<file path="src/rtl/bcd_counter_chain.sv">
// bcd_counter_chain: cascadable DIGITS-decade synchronous BCD counter with 74160-style controls
//   CP  clock (rising edge)         Rd  async clear, active-low
//   LD  sync load, active-low       EP/ET  parallel/trickle count enables (ET also gates C)
//   UD  1=up 0=down                 D   BCD load value, LIM  wrap limit (modulus LIM+1)
//   Q   registered count            C   combinational terminal count
//   ERR sticky illegal-load flag
//   Define BCD_CHAIN_DOWN_EN to honour UD; otherwise UD is ignored and the counter counts up only.
module bcd_counter_chain #(
    parameter int DIGITS = 2
) (
    input  logic                CP,
    input  logic                Rd,
    input  logic                LD,
    input  logic                EP,
    input  logic                ET,
    input  logic                UD,
    input  logic [4*DIGITS-1:0] D,
    input  logic [4*DIGITS-1:0] LIM,
    output logic [4*DIGITS-1:0] Q,
    output logic                C,
    output logic                ERR
);
    localparam int W = 4*DIGITS;
    logic [W-1:0] q_q, q_d, lim_c, inc, ld_val;
    logic         err_q, err_d, bad, carry, at_lim, at_zero, step;
`ifdef BCD_CHAIN_DOWN_EN
    logic [W-1:0] dec;
    logic         borrow;
`else
    logic         unused_ud;
    assign unused_ud = UD;
`endif
    always_comb begin
        lim_c  = '0;
        inc    = '0;
        ld_val = '0;
        bad    = 1'b0;
        carry  = 1'b1;
`ifdef BCD_CHAIN_DOWN_EN
        dec    = '0;
        borrow = 1'b1;
`endif
        for (int i = 0; i < DIGITS; i++) begin
            // out-of-range limit digits saturate to 9, illegal load digits load as 0
            lim_c[4*i+:4]  = (LIM[4*i+:4] > 4'd9) ? 4'd9 : LIM[4*i+:4];
            ld_val[4*i+:4] = (D[4*i+:4] > 4'd9) ? 4'd0 : D[4*i+:4];
            bad            = bad | (D[4*i+:4] > 4'd9);
            inc[4*i+:4]    = carry ? ((q_q[4*i+:4] == 4'd9) ? 4'd0 : q_q[4*i+:4] + 4'd1) : q_q[4*i+:4];
            carry          = carry & (q_q[4*i+:4] == 4'd9);
`ifdef BCD_CHAIN_DOWN_EN
            dec[4*i+:4]    = borrow ? ((q_q[4*i+:4] == 4'd0) ? 4'd9 : q_q[4*i+:4] - 4'd1) : q_q[4*i+:4];
            borrow         = borrow & (q_q[4*i+:4] == 4'd0);
`endif
        end
    end
    assign at_lim  = (q_q == lim_c);
    assign at_zero = (q_q == '0);
    assign step    = LD & EP & ET;
    // a Q above LIM never matches at_lim, so it rolls on until the all-9s wrap
    always_comb begin
        q_d = q_q;
        if (!LD)
            q_d = ld_val;
        else if (step)
`ifdef BCD_CHAIN_DOWN_EN
            q_d = UD ? (at_lim ? '0 : inc) : (at_zero ? lim_c : dec);
`else
            q_d = at_lim ? '0 : inc;
`endif
    end
    assign err_d = err_q | (!LD & bad);
    always_ff @(posedge CP or negedge Rd) begin
        if (!Rd) begin
            q_q   <= '0;
            err_q <= 1'b0;
        end else begin
            q_q   <= q_d;
            err_q <= err_d;
        end
    end
    assign Q   = q_q;
    assign ERR = err_q;
`ifdef BCD_CHAIN_DOWN_EN
    assign C = ET & (UD ? at_lim : at_zero);
`else
    assign C = ET & at_lim;
`endif
endmodule

</file>
<file path="config.mk">
export PLATFORM = asap7
export DESIGN_NAME = bcd_counter_chain
export DESIGN_NICKNAME = d
export VERILOG_FILES = /design/src/rtl/bcd_counter_chain.sv
export SDC_FILE = /design/constraint.sdc
export NUM_CORES = 1
export LEC_CHECK = 0
export ABC_AREA = 1
export BUFFER_PORTS_ARGS = -buffer_cell BUFx2_ASAP7_75t_R
export CAP_MARGIN = 20
export CORE_AREA = 2 2 9.5 9.7
export CORNER = BC
export DETAILED_ROUTE_END_ITERATION = 10
export DIE_AREA = 0 0 11.5 11.7
export GPL_ROUTABILITY_DRIVEN = 0
export PLACE_DENSITY = 0.5
export SETUP_SLACK_MARGIN = 50.0
export SYNTH_ARGS = -nofsm -noshare
export SYNTH_HDL_FRONTEND = slang
export SYNTH_SLANG_ARGS = --single-unit
</file>
<file path="constraint.sdc">
# times in ps, capacitances in fF
create_clock -name CP -period 310 [get_ports CP]
set_clock_uncertainty 5 [all_clocks]
set_input_delay 62 -clock CP [delete_from_list [all_inputs] [get_ports CP]]
set_output_delay 62 -clock CP [all_outputs]
set_load 1 [all_outputs]
</file>
==> key figures, run 1 <==
Clocking
  – Post-CTS setup buffers: 0
  – CTS tree: done
  – Clock Path Buffers: 2
  – Worst-Skew Late Latency: 29 ps
  – Clk root buf: BUFx2
  – H-tree depth: 1
  – Cts repair resizes: 0
  – Clock sinks: 9
  – Hold-fix buffers, CTS: 0
  – Reg clk slew, reported paths: 15 ps
  – TritonCTS buffer count: 3

Floorplan
  – Initial Util: 30.9%
  – IO Count: 32
  – Die span in x: 11.5 um
  – Core area: 53.9 um^2
  – Die extent in y: 11.7 um
  – Rows: 27
  – Total die area: 135 um^2

Timing
  – Setup TNS Final: 0 ps
  – Final Hold Fails: 0
  – Relative slew slack: 84.9%
  – Minimum clock period: 253 ps
  – RSZ-0062 raised after global routing: no
  – Fin. max-slew vios: 0
  – Period utilization: 81.6%
  – Final setup margin: 57.0 ps
  – Actual slew at the worst max-slew pin: 48.4 ps
  – Final Setup Violations: 0
  – FMAX: 3.95 GHz

Setup path
  – Crit path kind: input pin to primary output
  – Most common cell on crit path: BUFx2
  – CP required: 243 ps
  – Crit path DAT: 186 ps
  – Largest stage delay on the critical path: 26 ps
  – Critical path, cell by cell: BUFx2 -> OAI21x1 -> NAND2x1 -> XOR2x2 -> INVx1 -> NOR2x1 -> AND3x1 -> BUFx2
  – Critical path fanouts, max: 5
  – Setup crit end kind: primary output
  – WP buf/inv: 3
  – Startpoint Class: input pin
  – Crit path max-delay cell type: XOR2x2
  – Top Family by Delay on Critical Path: buffers and inverters

Routing
  – Final ANT Viol Nets: 0
  – Final wirelength: 367 um
  – Starting DRC count in detailed routing: 38
  – DR vias/cell: 5.34
  – DRT Pass-1 Iters: 2
  – DRC: 0
  – Via count: 1288
  – DR WL/cell: 1.52 um

Logic synthesis
  – Post-Syn Instances: 145
  – Adder-cell share of the synthesized area: 0%
  – Post-synthesis sequential area ratio: 20.5%
  – #FFs+latches synth: 9
  – Synth unique cells: 28
  – Xor/xnor share of the synthesized area: 8.75%
  – Largest family of logic cells by synthesized area: simple AND/OR/NAND/NOR gates
  – Prevailing post-synth register cell: DFFASRHQNx1
  – Synth area leaders: DFFASRHQNx1 (20%), NAND2x1 (15%), NOR2x1 (9.4%)
  – Complex-gate fraction of the synthesized area: 19.9%
  – Ys Warns: 1
  – Cell with the most instances after synthesis: NAND2x1
  – Mapped cell area: 16.7 um^2
  – Yosys top cell area share: 20.5%
  – Commonest cells post-synth: NAND2x1 (28), NOR2x1 (18), INVx1 (16), OAI21x1 (13)
  – FFs w/ async S/R, synth: 100%
  – Synth area leader: DFFASRHQNx1
  – Simple logic cell fraction of the synthesized area: 38.7%
  – Syn_area_per_cell: 0.115 um^2

Power and ir drop
  – P_leak: 11.5 nW
  – Power Density: 12100 nW/um^2
  – Peak VDD IR: 0.00161 V

GRT
  – First-pass GRT wire length: 592 um
  – GRT overflow: 0
  – Vias in the first global route: 1253
  – All-Layer GR Usage: 3.40%
  – Largest net degree at the start of global routing: 10

Placement
  – Place WS: 57.9 ps
  – Port Buffer Count: 30
  – DP HPWL: 316 um
  – DP Cell Count: 230

Flow run
  – Max-cap violations: 0

Finish
  – Antenna Diode Count: 0
  – P&R area growth vs syn: 25.7%
  – Share of layout cells above drive strength 1: 33.2%
  – NumNets Final: 210
  – Post-Layout Cell Count: 241
  – Final core utilization: 38.8%

Min path
  – Worst hold path class: input pin to asynchronous set/reset pin

Outcome
  – Outcome: complete, no violations
[worst reg2reg max path, delay by kind of cell, from the launching register on]
| kind | cells | stage delay [ps] |
|---|---|---|
| buf+inv | 2 | 31 |
| simple gates | 5 | 56 |
| flops | 1 | 57 |
| compound gates | 3 | 56 |
[cell usage in the layout, fill, tap and decap left out, drive strengths merged]
master / instances
OAI21: 13
AND3: 3
NAND2: 29
XOR2: 9
DFFASRHQN: 9
OR3: 2
OR4: 2
AND2: 4
INV: 23
AND4: 1
OA21: 1
TIEHI: 9
AO32: 1
NOR3: 2
AO21: 6
NAND3: 5
BUF: 41
NOR2: 18
AOI21: 9
[area by class of cell]
type | instances | area (um^2)
multi-input combinational | 105 | 11.2
tap | 54 | 1.57
timing repair buffer | 37 | 2.86
inverter | 23 | 1.21
fill | 309 | 33.0
sequential | 9 | 3.41
tie | 9 | 0.394
clock buffer | 4 | 0.292
[registers in the layout, indices dropped and copies added, names as in the netlist]
register	count
ERR	1
Q	8
[metal layers]
metal	routed length (um)	up-vias	GRT usage [%]
M1	-	526	-
M2	161	698	7.82
M3	159	49	6.07
M4	32	15	1.66
M5	13	0	1.07
M6	0	0	0
M7	0	-	0
[logic make-up after synthesis]
group / Yosys count
buffers and inverters: 30
AO/OA/AOI/OAI: 30
other: 1
XOR/XNOR: 9
flip-flops: 9
AND/OR/NAND/NOR: 66
[power breakdown]
group | total [W] | internal [W] | switching (W) | leakage [nW]
logic | 0.000160 | 0.0000761 | 0.0000842 | 10.3
registers | 0.0000602 | 0.0000474 | 0.0000128 | 1.03
clock network | 0.0000337 | 0.0000171 | 0.0000166 | 0.174
[per-stage QoR]
| stage | instance area (um^2) | total power, W | hold WS (ps) |
|---|---|---|---|
| 2_1_floorplan | 17.0 | 0.000188 | 30.9 |
| 3_3_place_gp | 20.0 | 0.000208 | 32.5 |
| 3_5_place_dp | 20.0 | 0.000208 | 32.1 |
| 4_1_cts | 20.3 | 0.000242 | 26.5 |
| 5_1_grt | 21.0 | 0.000265 | 26.6 |
| 6_report | 21.0 | 0.000254 | 25.5 |
[worst paths after layout]
kind	startpoint	end	slack, ps	depth (start not counted)
worst min-delay path	Rd	Q[3]	25	1
worst max-delay path	LIM[7]	C	57	8
worst min register to register	ERR	ERR	33	1
worst max register to register	Q[5]	Q[6]	93	10
max in group asynchronous	Rd	Q[4]	264	1
min in group CP	ERR	ERR	33	1
No activity file was read; power rests on OpenSTA's default activity.
==> inputs of run 2 (changes only) <==
--- a/config.mk
+++ b/config.mk
@@ -5,15 +5,15 @@
 export SDC_FILE = /design/constraint.sdc
 export NUM_CORES = 1
 export LEC_CHECK = 0
-export ABC_AREA = 1
+export ABC_AREA = 0
 export BUFFER_PORTS_ARGS = -buffer_cell BUFx2_ASAP7_75t_R
 export CAP_MARGIN = 20
-export CORE_AREA = 2 2 9.5 9.7
+export CORE_AREA = 2 2 8.5 8.7
 export CORNER = BC
 export DETAILED_ROUTE_END_ITERATION = 10
-export DIE_AREA = 0 0 11.5 11.7
+export DIE_AREA = 0 0 10.5 10.7
 export GPL_ROUTABILITY_DRIVEN = 0
-export PLACE_DENSITY = 0.5
+export PLACE_DENSITY = 0.52
 export SETUP_SLACK_MARGIN = 50.0
 export SYNTH_ARGS = -nofsm -noshare
 export SYNTH_HDL_FRONTEND = slang
==> constraint.sdc (replaced) <==
# times in ps, capacitances in fF
create_clock -name CP -period 260 [get_ports CP]
set_clock_uncertainty 5 [all_clocks]
set_input_delay 52 -clock CP [delete_from_list [all_inputs] [get_ports CP]]
set_output_delay 52 -clock CP [all_outputs]
set_load 1 [all_outputs]
==> run 2 against run 1 <==
  * Design area shrank 18%
  * First-iteration DRC count down 47%
  * Clock power rose by 21%
  * Via count shrank 8.7%
  * Critical path type unchanged
==> key figures, run 2 <==
Setup path
  – WP buf/inv: 2
  – Crit path kind: input pin to primary output
  – Largest stage delay on the critical path: 31 ps
  – RR Startpoint: Q[3]
  – Crit path depth: 7
  – Setup crit end kind: primary output
  – Critical path fanouts, max: 4
  – Reg2Reg Setup Slack: 41 ps
  – Critical path, cell by cell: BUFx2 -> OR2x2 -> AO32x1 -> OR5x1 -> OR4x2 -> NOR2x1 -> BUFx3
  – Reg2Reg Depth: 7
  – CP required: 203 ps
  – Reg2reg end: Q[5]
  – Crit path DAT: 189 ps
  – Startpoint Class: input pin
  – Top Family by Delay on Critical Path: simple AND/OR/NAND/NOR gates
  – Crit path max-delay cell type: OR4x2

Finish
  – Final core utilization: 41.1%
  – Fillcell total: 235
  – Design area: 17.1 um^2
  – Commonest non-fill, non-tap cell in the layout: BUFx2
  – Most frequent cells in the layout: BUFx2 (31), AO21x1 (17), INVx1 (14), AND3x1 (11)
  – P&R area growth vs syn: 35.6%
  – NumNets Final: 177
  – Share of layout cells above drive strength 1: 37.7%
  – Max FFs per register: 8
  – Antenna Diode Count: 0

Timing
  – FMAX: 4.07 GHz
  – Actual slew at the worst max-slew pin: 48.9 ps
  – Final Setup Violations: 0
  – RSZ-0062 raised after global routing: yes
  – Worst hold slack: 14.5 ps
  – Relative slew slack: 84.7%
  – Setup TNS Final: 0 ps
  – Minimum clock period: 246 ps
  – Fin. max-slew vios: 0
  – Final Hold Fails: 0
  – Period utilization: 94.4%

Logic synthesis
  – Synth unique cells: 26
  – FFs w/ async S/R, synth: 100%
  – Synth area leaders: DFFASRHQNx1 (27%), AO21x1 (12%), AND3x1 (7.6%)
  – Ys Warns: 1
  – Post-Syn Instances: 110
  – Yosys top cell area share: 27.0%
  – Synth area leader: DFFASRHQNx1
  – Mapped cell area: 12.6 um^2
  – Cell with the most instances after synthesis: AO21x1
  – Post-synthesis sequential area ratio: 27.0%
  – Commonest cells post-synth: AO21x1 (17), INVx1 (14), AND3x1 (11), DFFASRHQNx1 (9), NOR2x1 (7)
  – #FFs+latches synth: 9
  – Prevailing post-synth register cell: DFFASRHQNx1
  – Syn_area_per_cell: 0.115 um^2

GRT
  – Largest net degree at the start of global routing: 19
  – First-pass GRT wire length: 516 um
  – GRT overflow: 0
  – All-Layer GR Usage: 3.56%
  – Vias in the first global route: 1085

Clocking
  – TritonCTS buffer count: 3
  – Hold-fix buffers, CTS: 0
  – H-tree depth: 1
  – Reg clk slew, reported paths: 15 ps
  – CTS tree: done
  – Clock sinks: 9
  – Clk root buf: BUFx2
  – Clock Path Buffers: 2
  – Worst-Skew Late Latency: 30 ps

Power and ir drop
  – Sequential Power Share: 30.1%
  – NetSw: 0.0000804 W
  – Peak VDD IR: 0.00165 V
  – Clk pwr share: 19.4%
  – P_int: 0.000130 W
  – Power Density: 12300 nW/um^2
  – Logic pwr share: 50.5%
  – P_leak: 9.10 nW
  – Net Sw Frac: 38.3%

Floorplan
  – Die span in x: 10.5 um
  – Total die area: 112 um^2
  – Initial Util: 30.3%
  – Rows: 24
  – Die extent in y: 10.7 um
  – Core area: 41.6 um^2
  – IO Count: 32

Placement
  – Placed inst area: 16.3 um^2
  – DP HPWL: 267 um
  – Port Buffer Count: 30

Routing
  – Final ANT Viol Nets: 0
  – Final wirelength: 322 um
  – Via count: 1176
  – DR WL/cell: 1.59 um
  – DRC: 0
  – DRT Pass-1 Iters: 2
  – DR vias/cell: 5.82
  – Starting DRC count in detailed routing: 20

Min path
  – Worst hold path class: input pin to asynchronous set/reset pin

Flow run
  – Max-cap violations: 0

Outcome
  – Outcome: complete, no violations
[run 2: cell count changes after synthesis, sizes merged, moves of 3 or more]
cell | before | now
AO21 | 6 | 17
NAND3 | 5 | 0
OR4 | 2 | 7
AND3 | 3 | 11
AOI21 | 9 | 5
AO32 | 1 | 7
NOR2 | 18 | 7
INV | 23 | 15
OAI21 | 13 | 4
XOR2 | 9 | 0
NAND2 | 29 | 5
XNOR2 | 0 | 3
[run 2: layout make-up]
type | count | area (um^2) | area share (%)
Multi-Input combinational cell | 80 | 8.05 | 47.0
Sequential cell | 9 | 3.41 | 19.9
Timing Repair Buffer | 37 | 2.90 | 17.0
Tap cell | 48 | 1.40 | 8.18
Inverter | 15 | 0.671 | 3.92
Tie cell | 9 | 0.394 | 2.30
Clock buffer | 4 | 0.292 | 1.70
[run 2: how the worst max path moves through the flow]
stage | startpoint | endpoint
CTS | Q[0] | C
detailed placement | LIM[1] | C
global placement | LIM[1] | C
global route | Q[0] | C
floorplan | LIM[0] | C
finish | LIM[3] | C
[run 2: metrics by stage]
stage / power (W) / instances / worst slack, ps
after floorplan: 0.000139 / 118 / 37.6
after global placement: 0.000163 / 193 / 10.9
after detailed placement: 0.000163 / 193 / 11.1
after CTS: 0.000208 / 200 / 11.6
after global routing: 0.000218 / 202 / 7.63
final: 0.000210 / 202 / 14.5
[run 2: timing repair]
action | in CTS | in global routing
endpoints found under the setup margin | 5 | 4
pin swaps | 4 | 6
resized for setup | 3 | 2
setup buffers | 3 | 2
[run 2: logic make-up (layout without fill, tap and decap cells)]
family                 after synthesis  in the layout  synth area share [%]
XOR/XNOR                             3              3                  3.81
buffers and inverters               20             56                  8.89
other                                1              9                 0.346
AND/OR/NAND/NOR                     39             39                  28.3
flip-flops                           9              9                  27.0
AO/OA/AOI/OAI                       38             38                  31.6
[run 2: per-layer routing]
metal  up-vias  routed length (um)  GRT usage [%]  part of all wire (%)
M7           -                   0              0                     0
M1         474                   -              -                     -
M4          17                  30           1.54                   9.3
M2         617                 137           7.43                    43
M5           0                  17           1.69                   5.3
M6           0                   0              0                     0
M3          68                 137           6.70                    43
[run 2: power groups by stage]
| stage | clock [W] | sequential [W] | combinational [W] |
|---|---|---|---|
| 6_report | 0.0000407 | 0.0000632 | 0.000106 |
| 5_1_grt | 0.0000422 | 0.0000643 | 0.000112 |
| 4_1_cts | 0.0000405 | 0.0000645 | 0.000103 |
| 3_5_place_dp | 0 | 0.0000674 | 0.0000959 |
| 3_3_place_gp | 0 | 0.0000672 | 0.0000956 |
| 2_1_floorplan | 0 | 0.0000610 | 0.0000781 |
==> inputs of run 3 (changes only) <==
==> constraint.sdc (replaced) <==
# times in ps, capacitances in fF
create_clock -name CP -period 270 [get_ports CP]
set_clock_uncertainty 5 [all_clocks]
set_input_delay 54 -clock CP [delete_from_list [all_inputs] [get_ports CP]]
set_output_delay 54 -clock CP [all_outputs]
set_load 1 [all_outputs]
==> run 3 against run 2 <==
  * Count of clock-buffer cells in the layout unchanged
  * Register-to-register slack gained 15 ps
  * Critical path depth stayed put
  * Worst setup slack better by 6.3 ps
  * Non-clock buffer count decreased by 2
  * First-iteration DRC count is 35% higher
  * Sequential share of layout area grew 0.26 points
  * Largest power group unchanged
  * Highest routed layer unchanged
==> key figures, run 3 (synthesized netlist as in run 2, its figures left out) <==
Routing
  – Via count: 1188
  – DR vias/cell: 5.94
  – DRC: 0
  – M4 routed WL: 33 um
  – DRT Pass-1 Iters: 2
  – M3 wire length: 143 um
  – DR WL/cell: 1.64 um
  – Starting DRC count in detailed routing: 27
  – WL M2: 135 um
  – Final wirelength: 328 um
  – Final ANT Viol Nets: 0

Timing
  – Actual slew at the worst max-slew pin: 48.1 ps
  – Final Setup Violations: 0
  – Period utilization: 92.3%
  – FMAX: 4.01 GHz
  – Worst hold slack: 16.4 ps
  – Relative slew slack: 85.0%
  – Minimum clock period: 249 ps
  – Fin. max-slew vios: 0
  – Final Hold Fails: 0
  – RSZ-0062 raised after global routing: yes
  – Setup TNS Final: 0 ps

Finish
  – Register area: 3.41 um^2
  – Most frequent cells in the layout: BUFx2 (30), AO21x1 (17), INVx1 (14), AND3x1 (11)
  – Multi-input gate area: 8.05 um^2
  – Max FFs per register: 8
  – Fillcell total: 247
  – P&R area growth vs syn: 33.8%
  – Commonest non-fill, non-tap cell in the layout: BUFx2
  – NumNets Final: 175
  – Share of layout cells above drive strength 1: 36.8%
  – Antenna Diode Count: 0

Setup path
  – WP buf/inv: 2
  – Crit path kind: input pin to primary output
  – Largest stage delay on the critical path: 31 ps
  – Crit path DAT: 190 ps
  – Reg2reg end: Q[5]
  – Startpoint Class: input pin
  – Critical path fanouts, max: 3
  – Setup crit end kind: primary output
  – Top Family by Delay on Critical Path: simple AND/OR/NAND/NOR gates
  – Crit path max-delay cell type: OR4x2
  – CP required: 211 ps
  – RR Startpoint: Q[3]
  – Reg2Reg Depth: 6
  – Critical path, cell by cell: BUFx2 -> OR3x1 -> AO32x1 -> OR5x1 -> OR4x2 -> NOR2x1 -> BUFx3
  – Reg2Reg Setup Slack: 56 ps

Clocking
  – TritonCTS buffer count: 3
  – Clock Path Buffers: 2
  – H-tree depth: 1
  – Clk root buf: BUFx2
  – CTS tree: done
  – Clock sinks: 9
  – Worst-Skew Late Latency: 30 ps
  – Reg clk slew, reported paths: 15 ps
  – Hold-fix buffers, CTS: 0

GRT
  – Vias in the first global route: 1090
  – All-Layer GR Usage: 3.58%
  – First-pass GRT wire length: 515 um
  – Largest net degree at the start of global routing: 19
  – GRT overflow: 0

Floorplan
  – Die span in x: 10.5 um
  – Initial Util: 30.3%
  – Rows: 24
  – Die extent in y: 10.7 um
  – Core area: 41.6 um^2
  – Total die area: 112 um^2
  – IO Count: 32

Flow run
  – Max-cap violations: 0

Power and ir drop
  – Peak VDD IR: 0.00175 V
  – Power Density: 11800 nW/um^2
  – P_leak: 8.75 nW

Placement
  – DP HPWL: 269 um
  – Port Buffer Count: 30

Min path
  – Worst hold path class: input pin to asynchronous set/reset pin

Outcome
  – Outcome: complete, no violations
## run 3: cell type report
| class | instances | share of cell area, % |
|---|---|---|
| Multi-Input combinational cell | 80 | 47.6 |
| Sequential cell | 9 | 20.2 |
| Timing Repair Buffer | 35 | 15.9 |
| Tap cell | 48 | 8.28 |
| Inverter | 15 | 3.97 |
| Tie cell | 9 | 2.33 |
| Clock buffer | 4 | 1.73 |
## run 3: worst max path at each step
stage | start | end | slack [ps] | cells past startpoint
global route | Q[0] | C | 15 | 6
finish | LIM[0] | C | 21 | 7
floorplan | LIM[0] | C | 44 | 5
detailed placement | LIM[1] | C | 18 | 7
CTS | LIM[0] | C | 18 | 7
global placement | LIM[1] | C | 17 | 7
## run 3: what timing repair did
item	in CTS	in global routing
pin swaps	3	1
cloned	0	0
resized for setup	4	0
setup endpoints to repair	3	3
setup buffers	3	0
## run 3: where the power goes
part | leakage, nW | switching (W) | total (W) | internal, W
clock | 0.174 | 0.0000189 | 0.0000385 | 0.0000196
sequential | 1.02 | 0.0000119 | 0.0000617 | 0.0000498
combinational | 7.55 | 0.0000458 | 0.0000996 | 0.0000538
total | 8.75 | 0.0000766 | 0.000200 | 0.000123
## run 3: routing by layer
metal | vias to the layer above | track usage (%) | share of wire, %
M4 | 16 | 1.58 | 10
M5 | 0 | 1.62 | 4.9
M1 | 470 | - | -
M6 | 0 | 0 | 0
M2 | 630 | 7.65 | 41
M7 | - | 0 | 0
M3 | 72 | 6.62 | 44
## run 3: through the flow
step | cell area (um^2) | power, W | utilization [%] | cells | worst slack, ps
5_1_grt | 16.9 | 0.000207 | 40.6 | 200 | 15.2
6_report | 16.9 | 0.000200 | 40.6 | 200 | 20.8
2_1_floorplan | 13.0 | 0.000134 | - | 118 | 43.6
4_1_cts | 16.9 | 0.000200 | 40.6 | 200 | 18.4
3_5_place_dp | 16.3 | 0.000157 | 39.1 | 193 | 17.7
3_3_place_gp | 16.3 | 0.000157 | 39.1 | 193 | 16.9
## run 3: worst register-to-register path: cells and delay by family, from the launching register on
family | cells | stage delay [ps]
flip-flops | 1 | 46
buffers and inverters | 1 | 19
AND/OR/NAND/NOR | 2 | 63
XOR/XNOR | 1 | 28
AO/OA/AOI/OAI | 2 | 48
